**src/rtl/mm_pkg.sv**
```systemverilog
// Shared definitions for the 3x3 systolic matrix multiplier: default sizes,
// collector state encoding and the flattened accumulator element offset.
package mm_pkg;

    localparam int DEF_WIDTH  = 4;
    localparam int DEF_ROW    = 3;
    localparam int DEF_COLOUM = 3;

    function automatic int acc_width_of(input int width);
        return 2 * width + 2;
    endfunction

    localparam int DEF_ACC_WIDTH = acc_width_of(DEF_WIDTH);

    typedef enum logic [2:0] {
        IDLE    = 3'd0,
        WAIT    = 3'd1,
        CAPTURE = 3'd2,
        STREAM  = 3'd3,
        DONE_ST = 3'd4
    } state_t;

    // Bit offset of element (r,c) inside a row-major flattened accumulator bus.
    function automatic int elem_offset(input int r, input int c, input int cols, input int acc_width);
        return (r * cols + c) * acc_width;
    endfunction

endpackage

```
**src/rtl/result_snapshot_buf.sv**
```systemverilog
// Parallel-load snapshot of all PE accumulators with an index-selected read mux.
module result_snapshot_buf
    import mm_pkg::*;
#(
    parameter int ROW       = DEF_ROW,
    parameter int COLOUM    = DEF_COLOUM,
    parameter int ACC_WIDTH = DEF_ACC_WIDTH,
    parameter int IDX_W     = 4
)(
    input  logic                            clk,
    input  logic                            rst,
    input  logic                            capture,
    input  logic [ROW*COLOUM*ACC_WIDTH-1:0] c_in,
    input  logic [IDX_W-1:0]                sel,
    output logic [ACC_WIDTH-1:0]            data
);

    localparam int N = ROW * COLOUM;

    logic [ACC_WIDTH-1:0] regs [N];

    always_ff @(posedge clk) begin
        if (rst) begin
            for (int i = 0; i < N; i++) regs[i] <= '0;
        end else if (capture) begin
            for (int r = 0; r < ROW; r++)
                for (int c = 0; c < COLOUM; c++)
                    regs[r*COLOUM+c] <= c_in[elem_offset(r, c, COLOUM, ACC_WIDTH) +: ACC_WIDTH];
        end
    end

    // Out-of-range selects read as zero rather than aliasing another element.
    always_comb begin
        data = '0;
        for (int i = 0; i < N; i++)
            if (sel == IDX_W'(i)) data = regs[i];
    end

endmodule

```
**src/rtl/result_collector.sv**
```systemverilog
// Collects the systolic array results after a settle delay and streams them out
// over valid/ready. Define RESULT_COLUMN_MAJOR_EN for column-major stream order.
module result_collector
    import mm_pkg::*;
#(
    parameter int WIDTH         = DEF_WIDTH,
    parameter int ROW           = DEF_ROW,
    parameter int COLOUM        = DEF_COLOUM,
    parameter int ACC_WIDTH     = acc_width_of(WIDTH),
    parameter int SETTLE_CYCLES = 7
)(
    input  logic                            CLK,
    input  logic                            RST,
    input  logic                            START,
    input  logic [ROW*COLOUM*ACC_WIDTH-1:0] C_IN,
    output logic [ACC_WIDTH-1:0]            OUT_DATA,
    output logic                            OUT_VALID,
    input  logic                            OUT_READY,
    output logic [3:0]                      OUT_INDEX,
    output logic                            OUT_LAST,
    output logic                            BUSY,
    output logic                            DONE
);

    localparam int N  = ROW * COLOUM;
    localparam int CW = (SETTLE_CYCLES > 1) ? $clog2(SETTLE_CYCLES) : 1;
    localparam logic [3:0]    LAST_IDX   = 4'(N - 1);
    localparam logic [CW-1:0] SETTLE_END = CW'(SETTLE_CYCLES - 1);

    state_t        state, next_state;
    logic [CW-1:0] cnt, cnt_next;
    logic [3:0]    idx, idx_next;
    logic [3:0]    sel;
    logic          capture;
    logic          xfer;

    assign xfer      = OUT_VALID && OUT_READY;
    assign OUT_INDEX = idx;

    always_comb begin
        next_state = state;
        cnt_next   = cnt;
        idx_next   = idx;
        capture    = 1'b0;
        case (state)
            IDLE: begin
                if (START) begin
                    next_state = WAIT;
                    cnt_next   = '0;
                end
            end
            WAIT: begin
                cnt_next = cnt + CW'(1);
                if (cnt == SETTLE_END) next_state = CAPTURE;
            end
            CAPTURE: begin
                capture    = 1'b1;
                idx_next   = '0;
                next_state = STREAM;
            end
            STREAM: begin
                if (xfer) begin
                    if (idx == LAST_IDX) begin
                        idx_next   = '0;
                        next_state = DONE_ST;
                    end else begin
                        idx_next = idx + 4'd1;
                    end
                end
            end
            DONE_ST: next_state = IDLE;
            default: next_state = IDLE;
        endcase
    end

    // Status outputs are registered from the next state so they line up with it.
    always_ff @(posedge CLK) begin
        if (RST) begin
            state     <= IDLE;
            cnt       <= '0;
            idx       <= '0;
            OUT_VALID <= 1'b0;
            OUT_LAST  <= 1'b0;
            BUSY      <= 1'b0;
            DONE      <= 1'b0;
        end else begin
            state     <= next_state;
            cnt       <= cnt_next;
            idx       <= idx_next;
            OUT_VALID <= (next_state == STREAM);
            OUT_LAST  <= (next_state == STREAM) && (idx_next == LAST_IDX);
            BUSY      <= (next_state != IDLE);
            DONE      <= (next_state == DONE_ST);
        end
    end

`ifdef RESULT_COLUMN_MAJOR_EN
    always_comb sel = 4'((int'(idx) % ROW) * COLOUM + int'(idx) / ROW);
`else
    assign sel = idx;
`endif

    result_snapshot_buf #(
        .ROW       (ROW),
        .COLOUM    (COLOUM),
        .ACC_WIDTH (ACC_WIDTH),
        .IDX_W     (4)
    ) u_snapshot (
        .clk     (CLK),
        .rst     (RST),
        .capture (capture),
        .c_in    (C_IN),
        .sel     (sel),
        .data    (OUT_DATA)
    );

endmodule

```
**config.mk**
```make
export PLATFORM = asap7
export DESIGN_NAME = result_collector
export DESIGN_NICKNAME = d
export VERILOG_FILES = /design/src/rtl/mm_pkg.sv /design/src/rtl/result_snapshot_buf.sv /design/src/rtl/result_collector.sv
export SDC_FILE = /design/constraint.sdc
export NUM_CORES = 1
export LEC_CHECK = 0
export BUFFER_PORTS_ARGS = -buffer_cell BUFx3_ASAP7_75t_R
export CORE_MARGIN = 1
export CORE_UTILIZATION = 47
export CORNER = BC
export DETAILED_ROUTE_END_ITERATION = 10
export PLACE_DENSITY = 0.71
export SLEW_MARGIN = 30
export SYNTH_ARGS = -nofsm -noshare
export SYNTH_HDL_FRONTEND = slang
export SYNTH_SLANG_ARGS = --single-unit
```
**constraint.sdc**
```tcl
# times in ps, capacitances in fF
create_clock -name CLK -period 210 [get_ports CLK]
set_input_delay 31.5 -clock CLK [delete_from_list [all_inputs] [get_ports CLK]]
set_output_delay 31.5 -clock CLK [all_outputs]
set_load 5 [all_outputs]
```
# Yosys cells after proc, flatten, opt, wreduce, memory -nomap -nowiden
# Memories as Yosys holds them, arrays and structs flattened.
# Index checks and enable logic that the tools add are counted.
[word_totals]
in_bits = 94
register_bits = 14
memories = 1
ram_bits = 90
out_inout_bits = 18
[memory_table]
columns = ["name", "depth", "word_bits", "read_ports", "rd_clocked_by_memory_dff", "wr", "line", "source"]
rows = [
  ["u_snapshot.regs", 9, 10, 9, 0, 9, "result_snapshot_buf.sv:20", "logic [ACC_WIDTH-1:0] regs [N];"],
]
[op_classes]
mux = 34
n_bitwise = 9
reduce_logical = 7
addsub = 2
eq_ne = 16
[op_table]
columns = ["operator", "n"]
rows = [
  ["$mux W10", 18],
  ["$eq A4 B3 Y1 const B", 4],
  ["$mux W3", 5],
  ["$pmux W3 S4", 1],
  ["$eq A3 B2 Y1 const B", 3],
  ["$or A1 B1 Y1", 9],
  ["$eq A4 B2 Y1 const B", 2],
  ["$eq A4 B4 Y1 const B", 2],
  ["$mux W4", 2],
  ["$pmux W4 S2", 1],
  ["$eq A3 B3 Y1 const B", 2],
  ["$mux W1", 6],
  ["$pmux W3 S2", 1],
  ["$add A4 B1 Y4 const B", 1],
  ["$eq A4 B1 Y1 const B", 1],
  ["$logic_not A4 Y1", 1],
  ["$add A3 B1 Y3 const B", 1],
  ["$eq A3 B1 Y1 const B", 1],
  ["$logic_not A3 Y1", 1],
  ["$reduce_bool A3 Y1", 1],
  ["$logic_and A1 B1 Y1", 2],
  ["$ne A2 B2 Y1 const B", 1],
  ["$reduce_and A2 Y1", 1],
  ["$reduce_bool A2 Y1", 1],
]

# Longest topological paths before layout
# Gate-level depths: netlist of the first run.
[depth]
depth_word = 10
depth_mapped = 8

# By module
# Synthesis of the first run repeated with hierarchy kept, for this count alone.
[hier_totals]
hier_cells = 645
area_unflattened_um2 = 80.700
[by_module_without_submodules]
columns = ["mod", "seq_area_each_um2", "cells_per_inst", "instances", "area_per_inst_um2"]
rows = [
  ["result_snapshot_buf", 26.244, 554, 1, 69.940],
  ["result_collector", 3.791, 91, 1, 10.760],
]

# Worst setup path after synthesis of the first run
# Ideal clock, no wire load.
[synth_timing]
path_kind = "reg-to-output"
start = "reg idx[1], in the netlist OUT_INDEX[1]"
end = "out OUT_DATA[0]"
path_stages_with_launch = 7
t_arrival_ps = 176.6
required_time_ps = 178.5
path_slack_ps = 1.9
path_cell_list = "DFFHQNx1 -> BUFx3 -> OR4x1 -> BUFx2 -> OA222x2 -> INVx1 -> OR4x1"
[synth_between]
elab_chain_len = 10
word_cells_on_any_way = 18
classes_between = "eq/ne (8); mux (9); reduce/logical (1)"
[synth_rtl]
columns = ["element", "line", "source"]
rows = [
  ["start, declared", "result_collector.sv:32", "logic [3:0] idx, idx_next;"],
  ["start signal, assigned", "result_collector.sv:89", "idx <= idx_next;"],
  ["$logic_not A4 Y1", "result_snapshot_buf.sv:36", "if (sel == IDX_W'(i)) data = regs[i];"],
  ["$mux W10 (8 in series)", "result_snapshot_buf.sv:36", ""],
  ["$mux W10 (*)", "result_snapshot_buf.sv:36", ""],
  ["end, declared", "result_collector.sv:16", "output logic [ACC_WIDTH-1:0] OUT_DATA,"],
]
# Every way passes the cells marked *; elsewhere a longest branch is shown, timed or not.

# Worst setup path after layout of the first run
[layout_timing]
start = "reg idx[1], in the netlist OUT_INDEX[1]"
end = "out OUT_DATA[5]"
# Same word-level chain as after synthesis.

==> report_table.html, run 1 <==
<table>
<tr><th>Metric</th><th>Value</th></tr>
<tr><th colspan="2">Logic synthesis</th></tr>
<tr><td>Post-Syn Instances</td><td>479</td></tr>
<tr><td>Share of the synthesized area in the top cell type</td><td>0.4421</td></tr>
<tr><td>Proportion of synthesized flip-flops having asynchronous set or reset</td><td>0</td></tr>
<tr><td>Number of flip-flops and latches in the synthesized netlist</td><td>103</td></tr>
<tr><td>Syn Nets</td><td>573</td></tr>
<tr><td>Fraction of the yosys area taken by sequential cells</td><td>0.4421</td></tr>
<tr><td>Most numerous cell types in the synthesized netlist</td><td>103 x DFFHQNx1_ASAP7_75t_R, 96 x NAND2x1_ASAP7_75t_R, 91 x OA211x2_ASAP7_75t_R</td></tr>
<tr><td>Yosys top cell by area</td><td>DFFHQNx1_ASAP7_75t_R</td></tr>
<tr><td>Cell with the most instances after synthesis</td><td>DFFHQNx1_ASAP7_75t_R</td></tr>
<tr><td>Top flip-flop cell by instance count after synthesis</td><td>DFFHQNx1_ASAP7_75t_R</td></tr>
<tr><td>Area of the mapped netlist</td><td>67.94 um2</td></tr>
<tr><td>Count of unique library cells instantiated by Yosys</td><td>32</td></tr>
<tr><td>Top post-synthesis cells by area</td><td>DFFHQNx1_ASAP7_75t_R 44%, OA211x2_ASAP7_75t_R 16%, NAND2x1_ASAP7_75t_R 12%</td></tr>
<tr><td>Synthesized area per cell</td><td>0.1418 um2</td></tr>
<tr><td>Yosys Warn Count</td><td>1</td></tr>
<tr><th colspan="2">Timing</th></tr>
<tr><td>Final critical delay including setup and external delays</td><td>258.1 ps</td></tr>
<tr><td>Worst hold slack</td><td>9.518 ps</td></tr>
<tr><td>Post-Route Setup TNS</td><td>-468.3 ps</td></tr>
<tr><td>Max-Slew Margin vs Limit</td><td>0.8400</td></tr>
<tr><td>Unrepaired setup endpoints after global routing</td><td>true</td></tr>
<tr><td>Finish-stage setup viols</td><td>10</td></tr>
<tr><td>Achievable Freq</td><td>3875 MHz</td></tr>
<tr><td>Clock tree skew after final layout</td><td>4.245 ps</td></tr>
<tr><td>Hold Fails Final Rpt</td><td>0</td></tr>
<tr><td>Transition at the pin with the smallest max-transition slack</td><td>51.20 ps</td></tr>
<tr><td>Max-slew violation count</td><td>0</td></tr>
<tr><td>Fraction of the cycle the final worst path needs</td><td>1.229</td></tr>
<tr><td>Least setup slack across all paths after layout</td><td>-48.09 ps</td></tr>
<tr><th colspan="2">Die</th></tr>
<tr><td>Die boundary height</td><td>14.02 um</td></tr>
<tr><td>Floorplan die area</td><td>196.6 um2</td></tr>
<tr><td>IO Count</td><td>112</td></tr>
<tr><td>Initial core utilization</td><td>0.4771</td></tr>
<tr><td>Die W</td><td>14.02 um</td></tr>
<tr><td>Number of rows in the core area</td><td>44</td></tr>
<tr><td>Core Area</td><td>142.4 um2</td></tr>
<tr><th colspan="2">Critical path</th></tr>
<tr><td>Critical path data arrival time</td><td>227 ps</td></tr>
<tr><td>Slowest cell on crit path</td><td>DFFHQNx1_ASAP7_75t_R</td></tr>
<tr><td>CP Launch Type</td><td>flip-flop</td></tr>
<tr><td>Critical path's largest stage delay</td><td>46 ps</td></tr>
<tr><td>Cells along the critical path</td><td>BUFx6f &gt; INVx4 &gt; OR3x2 &gt; OA222x2 &gt; INVx1 &gt; OR4x1 &gt; BUFx3</td></tr>
<tr><td>Required time of the critical path</td><td>179 ps</td></tr>
<tr><td>CP Capture Type</td><td>output port</td></tr>
<tr><td>Maximum fanout count along the critical path</td><td>8</td></tr>
<tr><td>Setup Crit Path Kind</td><td>reg2out</td></tr>
<tr><th colspan="2">Cells and area</th></tr>
<tr><td>Fill count</td><td>702</td></tr>
<tr><td>Synth-to-Final Area Change</td><td>33.71%</td></tr>
<tr><td>Post-layout nets</td><td>784</td></tr>
<tr><td>Number of standard cells in the layout, taps in and fillers out</td><td>783</td></tr>
<tr><td>Number of antenna cells inserted</td><td>0</td></tr>
<tr><td>Share of layout cells above drive strength 1</td><td>0.5683</td></tr>
<tr><th colspan="2">CTS</th></tr>
<tr><td>H-tree depth reported by CTS</td><td>3</td></tr>
<tr><td>Number of buffers created by CTS</td><td>9</td></tr>
<tr><td>Number of sinks handled by clock tree synthesis</td><td>103</td></tr>
<tr><td>Clock root cell</td><td>BUFx4_ASAP7_75t_R</td></tr>
<tr><td>Max Buffers Root-to-Sink</td><td>2</td></tr>
<tr><td>Worst-Skew Late Latency</td><td>51 ps</td></tr>
<tr><td>Clock transition at the register clock pins on the worst setup and hold paths after CTS</td><td>24 ps</td></tr>
<tr><td>TritonCTS clock tree</td><td>built</td></tr>
<tr><th colspan="2">Flow run</th></tr>
<tr><td># Max-Cap Violations</td><td>0</td></tr>
<tr><th colspan="2">Placement</th></tr>
<tr><td>Minimum setup slack after placement</td><td>-3.140 ps</td></tr>
<tr><td>Placed wire-length estimate after detailed placement</td><td>1174 um</td></tr>
<tr><td>Number of input and output port buffers inserted</td><td>111</td></tr>
<tr><td>Placed instance count</td><td>665</td></tr>
<tr><td>Placer's final routability congestion estimate</td><td>0.6208</td></tr>
<tr><th colspan="2">GRT</th></tr>
<tr><td>Fraction of M3 tracks used by global routing</td><td>0.1937</td></tr>
<tr><td>Leftover overflow at the end of global routing</td><td>0</td></tr>
<tr><td>Number of global-route vias before repair</td><td>5248</td></tr>
<tr><td>M2 Use GR</td><td>0.2313</td></tr>
<tr><td>GR Util All Layers</td><td>0.1010</td></tr>
<tr><td>Pin count of the biggest net entering global routing</td><td>38</td></tr>
<tr><td>M4 Resource Use GR</td><td>0.03232</td></tr>
<tr><td>First-pass GRT wire length</td><td>2525 um</td></tr>
<tr><td>Layer with the highest usage</td><td>M2</td></tr>
<tr><th colspan="2">Routing</th></tr>
<tr><td>Pre-antenna DRT Iters</td><td>4</td></tr>
<tr><td>Routed length per instance</td><td>2.087 um</td></tr>
<tr><td>Total via count in the routed design</td><td>5577</td></tr>
<tr><td>Count of antenna-violating nets left after detailed routing</td><td>0</td></tr>
<tr><td>Residual DRC count</td><td>0</td></tr>
<tr><td>Vias per inst</td><td>7.123</td></tr>
<tr><td>Initial detailed-routing violation count</td><td>171</td></tr>
<tr><td>Total length of routed wires</td><td>1634 um</td></tr>
<tr><th colspan="2">Worst hold path</th></tr>
<tr><td>Type of the worst min-delay path</td><td>in2reg</td></tr>
<tr><th colspan="2">Power and ir drop</th></tr>
<tr><td>Worst IR drop on VDD</td><td>6.039 mV</td></tr>
<tr><td>LEAKAGE</td><td>63.91 nW</td></tr>
<tr><td>Power density cells</td><td>14770 nW/um2</td></tr>
<tr><th colspan="2">Run status</th></tr>
<tr><td>Result of the run</td><td>complete, but fails checks</td></tr>
<tr><td>Failing checks</td><td>setup timing</td></tr>
</table>
## through the flow
stage	cell area, um2	utilization	total power, mW
after floorplan	67.94	-	0.7892
after global placement	80.34	0.5641	0.8456
after detailed placement	80.34	0.5641	0.8459
after CTS	90.22	0.6335	1.346
after global routing	90.85	0.6379	1.370
final	90.85	0.6379	1.341
## registers in the layout, summed over array words and instances, names as in the netlist
| signal | flops |
|---|---|
| BUSY | 1 |
| u_snapshot.regs | 90 |
| OUT_INDEX | 4 |
| state | 2 |
| OUT_LAST | 1 |
| OUT_VALID | 1 |
| DONE | 1 |
| cnt | 3 |
## cells by family after synthesis
logic type / after synthesis / synth area share
XOR/XNOR: 3 / 0.007296
AO/OA/AOI/OAI: 147 / 0.2685
flip-flops: 103 / 0.4421
AND/OR/NAND/NOR: 156 / 0.2094
buffers and inverters: 70 / 0.07275
## where the power goes
part	internal (mW)	total [mW]	switching (mW)	leakage, nW
Sequential	0.735	0.736	0.00129	17.1
Clock	0.224	0.487	0.263	1.75
Combinational	0.0801	0.118	0.0384	45.1
Total	1.04	1.34	0.302	63.9
## area by class of cell
cell class              instances  area, um2  area share
well taps                      88      2.566     0.02825
clock buffers                  12      1.706     0.01878
multi-input cells             307      33.24      0.3659
inverters                      24      1.166     0.01284
flip-flops and latches        103      30.06      0.3309
clock inverters                 4     0.5832    0.006420
repair buffers                245      21.52      0.2369
## repair_timing
action	in CTS	in global routing
endpoints found under the setup margin	10	10
setup buffers	4	2
cloned	2	1
pin swaps	13	12
hold endpoints to repair	93	1
hold buffers	92	1
gates resized for setup	16	9
## critical path, delay by kind of cell, from the launching register on
kind | cells | cell delay, ps
and+or+nand+nor | 2 | 47
buffers and inverters | 4 | 51
DFF | 1 | 46
AOI/OAI and AO/OA | 1 | 28
## per-layer routing
layer,vias up,wire length (um)
M1,2170,-
M2,2939,621
M3,380,772
M4,88,159
M5,0,81
M6,0,0
M7,-,0
## worst paths after layout
kind	slack (ps)	startpoint	depth (start not counted)	to
worst max-delay path	-48	OUT_INDEX[1]	7	OUT_DATA[5]
worst min-delay path	10	C_IN[9]	3	u_snapshot.regs[0][9]
worst max register to register	11	state[0]	5	u_snapshot.regs[0][32]
worst min register to register	50	cnt[0]	2	cnt[2]
## placed cells by master (no fill, tap or decap), drive strengths merged
| cell | Yosys | layout |
|---|---|---|
| BUF | 46 | 257 |
| DFFHQN | 103 | 103 |
| NAND2 | 96 | 96 |
| OA211 | 91 | 91 |
| OAI22 | 27 | 27 |
| INV | 24 | 27 |
| OR4 | 15 | 16 |
| AND3 | 11 | 11 |
| OR3 | 10 | 10 |
| OA21 | 7 | 7 |
| OA222 | 7 | 7 |
| AND4 | 6 | 6 |
| AOI21 | 5 | 5 |
| OR2 | 5 | 5 |
| AND2 | 4 | 4 |
| OR5 | 4 | 4 |
| AO221 | 3 | 3 |
| NOR2 | 3 | 3 |
| AO21 | 3 | 3 |
| XNOR2 | 3 | 3 |
| OAI21 | 2 | 2 |
| AO32 | 2 | 2 |
| NOR3 | 1 | 1 |
| AND5 | 1 | 1 |
| CKINVDC | 0 | 1 |
Note: power is estimated with default switching activity, not from simulation.
==> run 2, diff against run 1 <==
Settings changed: CORE_UTILIZATION 47 to 55, CTS_CLUSTER_SIZE from default to 40, PLACE_DENSITY 0.71 to 0.81.
==> run 2 against run 1 <==
Effect of this change: the run still ends with setup timing unresolved; design area down 0.95%; non-clock buffer count fell by 1; worst setup slack got worse by 4.2 ps; combinational power hardly changed; highest routed layer unchanged; sequential power barely moved; routed wire length decreased by 2.1%; cell count shrank 1.5%; largest power group unchanged; hold slack worse by 6.6 ps; power grew 2.2%; first-iteration DRC count rose by 19%; core utilization is 11 points higher.
==> report_table.html, run 2 (synthesized netlist as in run 1, its figures left out) <==
<table>
<tr><th>Metric</th><th>Value</th></tr>
<tr><th colspan="2">CTS</th></tr>
<tr><td>TritonCTS clock tree</td><td>built</td></tr>
<tr><td>Number of sinks handled by clock tree synthesis</td><td>103 (unchanged)</td></tr>
<tr><td>Worst-Skew Late Latency</td><td>49 ps (-2 ps)</td></tr>
<tr><td>H-tree depth reported by CTS</td><td>3 (unchanged)</td></tr>
<tr><td>Number of buffers created by CTS</td><td>9 (unchanged)</td></tr>
<tr><td>Max Buffers Root-to-Sink</td><td>2 (unchanged)</td></tr>
<tr><td>Clock transition at the register clock pins on the worst setup and hold paths after CTS</td><td>22 ps (-2 ps)</td></tr>
<tr><td>Clock root cell</td><td>BUFx4_ASAP7_75t_R</td></tr>
<tr><th colspan="2">Timing</th></tr>
<tr><td>Finish-stage setup viols</td><td>10 (unchanged)</td></tr>
<tr><td>Least setup slack across all paths after layout</td><td>-52.27 ps (-4.178 ps)</td></tr>
<tr><td>Max-slew violation count</td><td>0 (unchanged)</td></tr>
<tr><td>Hold Fails Final Rpt</td><td>0 (unchanged)</td></tr>
<tr><td>Post-Route Setup TNS</td><td>-505.9 ps (-37.56 ps)</td></tr>
<tr><td>Achievable Freq</td><td>3813 MHz (-1.6%)</td></tr>
<tr><td>Max-Slew Margin vs Limit</td><td>0.6439 (-0.1961)</td></tr>
<tr><td>Clock tree skew after final layout</td><td>2.982 ps (-1.262 ps)</td></tr>
<tr><td>Transition at the pin with the smallest max-transition slack</td><td>113.9 ps (+62.74 ps)</td></tr>
<tr><td>Fraction of the cycle the final worst path needs</td><td>1.249 (+0.01989)</td></tr>
<tr><td>Final critical delay including setup and external delays</td><td>262.3 ps (+4.178 ps)</td></tr>
<tr><td>Unrepaired setup endpoints after global routing</td><td>true</td></tr>
<tr><th colspan="2">Power and ir drop</th></tr>
<tr><td>LEAKAGE</td><td>63.05 nW (-1.3%)</td></tr>
<tr><td>Power density cells</td><td>15230 nW/um2 (+3.2%)</td></tr>
<tr><td>Worst IR drop on VDD</td><td>10.69 mV (+77%)</td></tr>
<tr><td>Tot Pwr</td><td>1.371 mW (+2.2%)</td></tr>
<tr><th colspan="2">GRT</th></tr>
<tr><td>Pin count of the biggest net entering global routing</td><td>55 (+45%)</td></tr>
<tr><td>Number of global-route vias before repair</td><td>5200 (-0.91%)</td></tr>
<tr><td>Leftover overflow at the end of global routing</td><td>0 (unchanged)</td></tr>
<tr><td>First-pass GRT wire length</td><td>2500 um (-0.99%)</td></tr>
<tr><td>GR Util All Layers</td><td>0.1115 (+0.01048)</td></tr>
<tr><th colspan="2">Routing</th></tr>
<tr><td>Total via count in the routed design</td><td>5497 (-1.4%)</td></tr>
<tr><td>Pre-antenna DRT Iters</td><td>4 (unchanged)</td></tr>
<tr><td>Routed length per instance</td><td>2.075 um (-0.56%)</td></tr>
<tr><td>M2 wire length</td><td>591 um (-4.8%)</td></tr>
<tr><td>M4 routed WL</td><td>161 um (+1.3%)</td></tr>
<tr><td>Vias per inst</td><td>7.130 (about the same)</td></tr>
<tr><td>Count of antenna-violating nets left after detailed routing</td><td>0 (unchanged)</td></tr>
<tr><td>Total length of routed wires</td><td>1600 um (-2.1%)</td></tr>
<tr><td>Initial detailed-routing violation count</td><td>203 (+19%)</td></tr>
<tr><td>Routed length on M3</td><td>771 um (-0.13%)</td></tr>
<tr><td>Residual DRC count</td><td>0 (unchanged)</td></tr>
<tr><th colspan="2">Worst hold path</th></tr>
<tr><td>Critical hold path startpoint</td><td>RST</td></tr>
<tr><td>Worst Hold Path EP</td><td>cnt[0]</td></tr>
<tr><td>Hold Crit Depth</td><td>3 (unchanged)</td></tr>
<tr><td>Type of the worst min-delay path</td><td>in2reg</td></tr>
<tr><th colspan="2">Placement</th></tr>
<tr><td>Placed wire-length estimate after detailed placement</td><td>1128 um (-4.0%)</td></tr>
<tr><td>Post-place instance area</td><td>80.00 um2 (-0.42%)</td></tr>
<tr><td>Placer's final routability congestion estimate</td><td>0.6339 (+2.1%)</td></tr>
<tr><td>Placed instance count</td><td>660 (-0.75%)</td></tr>
<tr><td>Number of input and output port buffers inserted</td><td>111 (unchanged)</td></tr>
<tr><td>Minimum setup slack after placement</td><td>-2.790 ps (+0.3503 ps)</td></tr>
<tr><th colspan="2">Critical path</th></tr>
<tr><td>Launch instance of the worst register-to-register path</td><td>DONE</td></tr>
<tr><td>CP Capture Type</td><td>output port</td></tr>
<tr><td>CP Launch Type</td><td>flip-flop</td></tr>
<tr><td>Setup Crit Path Kind</td><td>reg2out</td></tr>
<tr><td>Register-to-register setup slack</td><td>8 ps (-3 ps)</td></tr>
<tr><td>Cell count of the worst reg-to-reg path</td><td>5 (unchanged)</td></tr>
<tr><td>Terminus of the critical flop-to-flop path</td><td>u_snapshot.regs[0][17]</td></tr>
<tr><td>Critical path data arrival time</td><td>231 ps (+4 ps)</td></tr>
<tr><td>Maximum fanout count along the critical path</td><td>7 (-1)</td></tr>
<tr><td>Required time of the critical path</td><td>179 ps (about the same)</td></tr>
<tr><th colspan="2">Cells and area</th></tr>
<tr><td>Number of standard cells in the layout, taps in and fillers out</td><td>771 (-1.5%)</td></tr>
<tr><td>Post-layout nets</td><td>782 (-0.26%)</td></tr>
<tr><td>Commonest non-fill, non-tap cells in the layout</td><td>137 x BUFx3_ASAP7_75t_R, 100 x DFFHQNx1_ASAP7_75t_R, 96 x NAND2x1_ASAP7_75t_R</td></tr>
<tr><td>Layout Cell Area excl Fill</td><td>89.99 um2 (-0.95%)</td></tr>
<tr><td>Share of layout cells above drive strength 1</td><td>0.5658 (-0.002499)</td></tr>
<tr><td>Reg with most FFs</td><td>u_snapshot.regs</td></tr>
<tr><td>Commonest non-fill, non-tap cell in the layout</td><td>BUFx3_ASAP7_75t_R</td></tr>
<tr><td>Synth-to-Final Area Change</td><td>32.45%</td></tr>
<tr><td>Number of antenna cells inserted</td><td>0 (unchanged)</td></tr>
<tr><td>Number of flip-flops in the largest register</td><td>90 (unchanged)</td></tr>
<tr><th colspan="2">Die</th></tr>
<tr><td>Die boundary height</td><td>13.11 um (-6.5%)</td></tr>
<tr><td>Number of rows in the core area</td><td>40 (-9.1%)</td></tr>
<tr><td>Core Area</td><td>119.6 um2 (-16%)</td></tr>
<tr><td>Die W</td><td>13.11 um (-6.5%)</td></tr>
<tr><td>IO Count</td><td>112 (unchanged)</td></tr>
<tr><td>Floorplan die area</td><td>172.0 um2 (-13%)</td></tr>
<tr><td>Initial core utilization</td><td>0.5683 (+0.09122)</td></tr>
<tr><th colspan="2">Flow run</th></tr>
<tr><td># Max-Cap Violations</td><td>0 (unchanged)</td></tr>
<tr><th colspan="2">Run status</th></tr>
<tr><td>Result of the run</td><td>complete, but fails checks</td></tr>
<tr><td>Failing checks</td><td>setup timing</td></tr>
</table>
## run 2: metal layers
| metal | vias up | share of wire | GRT usage |
|---|---|---|---|
| M3 | 362 | 0.48 | 0.2160 |
| M6 | 0 | 0 | 0 |
| M2 | 2897 | 0.37 | 0.2468 |
| M4 | 79 | 0.10 | 0.03774 |
| M1 | 2159 | - | - |
| M7 | - | 0 | 0 |
| M5 | 0 | 0.047 | 0.04637 |
## run 2: power breakdown
part / switching (mW) / total [mW] / internal (mW)
clock network: 0.250 / 0.518 / 0.268
registers: 0.00125 / 0.736 / 0.735
logic: 0.0378 / 0.116 / 0.0785
total: 0.289 / 1.37 / 1.08
## run 2: per-stage QoR
step / utilization / hold WS, ps
global route: 0.7527 / 0.5762
CTS: 0.7511 / 1.109
floorplan: - / 42.58
finish: 0.7527 / 2.887
detailed placement: 0.6691 / 42.97
global placement: 0.6691 / 42.74
## run 2: worst max path at each step
stage,startpoint,endpoint,slack (ps),cells after the start
2_1_floorplan,OUT_INDEX[1],OUT_DATA[0],2,6
3_3_place_gp,OUT_INDEX[2],OUT_DATA[9],-0.8,6
3_5_place_dp,OUT_INDEX[2],OUT_DATA[2],-3,6
4_1_cts,OUT_INDEX[0],OUT_DATA[0],-53,7
5_1_grt,OUT_INDEX[0],OUT_DATA[0],-61,7
6_report,OUT_INDEX[0],OUT_DATA[0],-52,7
## run 2: area by class of cell
type	count	area (um2)
clock inverters	2	0.3937
inverters	24	1.152
repair buffers	244	20.88
multi-input cells	306	33.13
well taps	80	2.333
flip-flops and latches	103	30.08
clock buffers	12	2.027
fillers	535	29.57
## run 2: timing repair
| item | CTS | global route |
|---|---|---|
| resized for setup | 17 | 1 |
| hold endpoints to repair | 93 | 0 |
| cloned | 0 | 0 |
| setup endpoints to repair | 10 | 10 |
| pin swaps | 11 | 6 |
| hold buffers | 92 | 0 |
| setup buffers | 3 | 2 |
## run 2: worst max-delay path, cell delays in order (launching register included)
cell	delay (ps)
DFFHQNx2_ASAP7_75t_R	54
BUFx6f_ASAP7_75t_R	19
BUFx6f_ASAP7_75t_R	13
OR4x1_ASAP7_75t_R	31
BUFx6f_ASAP7_75t_R	19
OAI22x1_ASAP7_75t_R	11
OR4x1_ASAP7_75t_R	15
BUFx3_ASAP7_75t_R	17
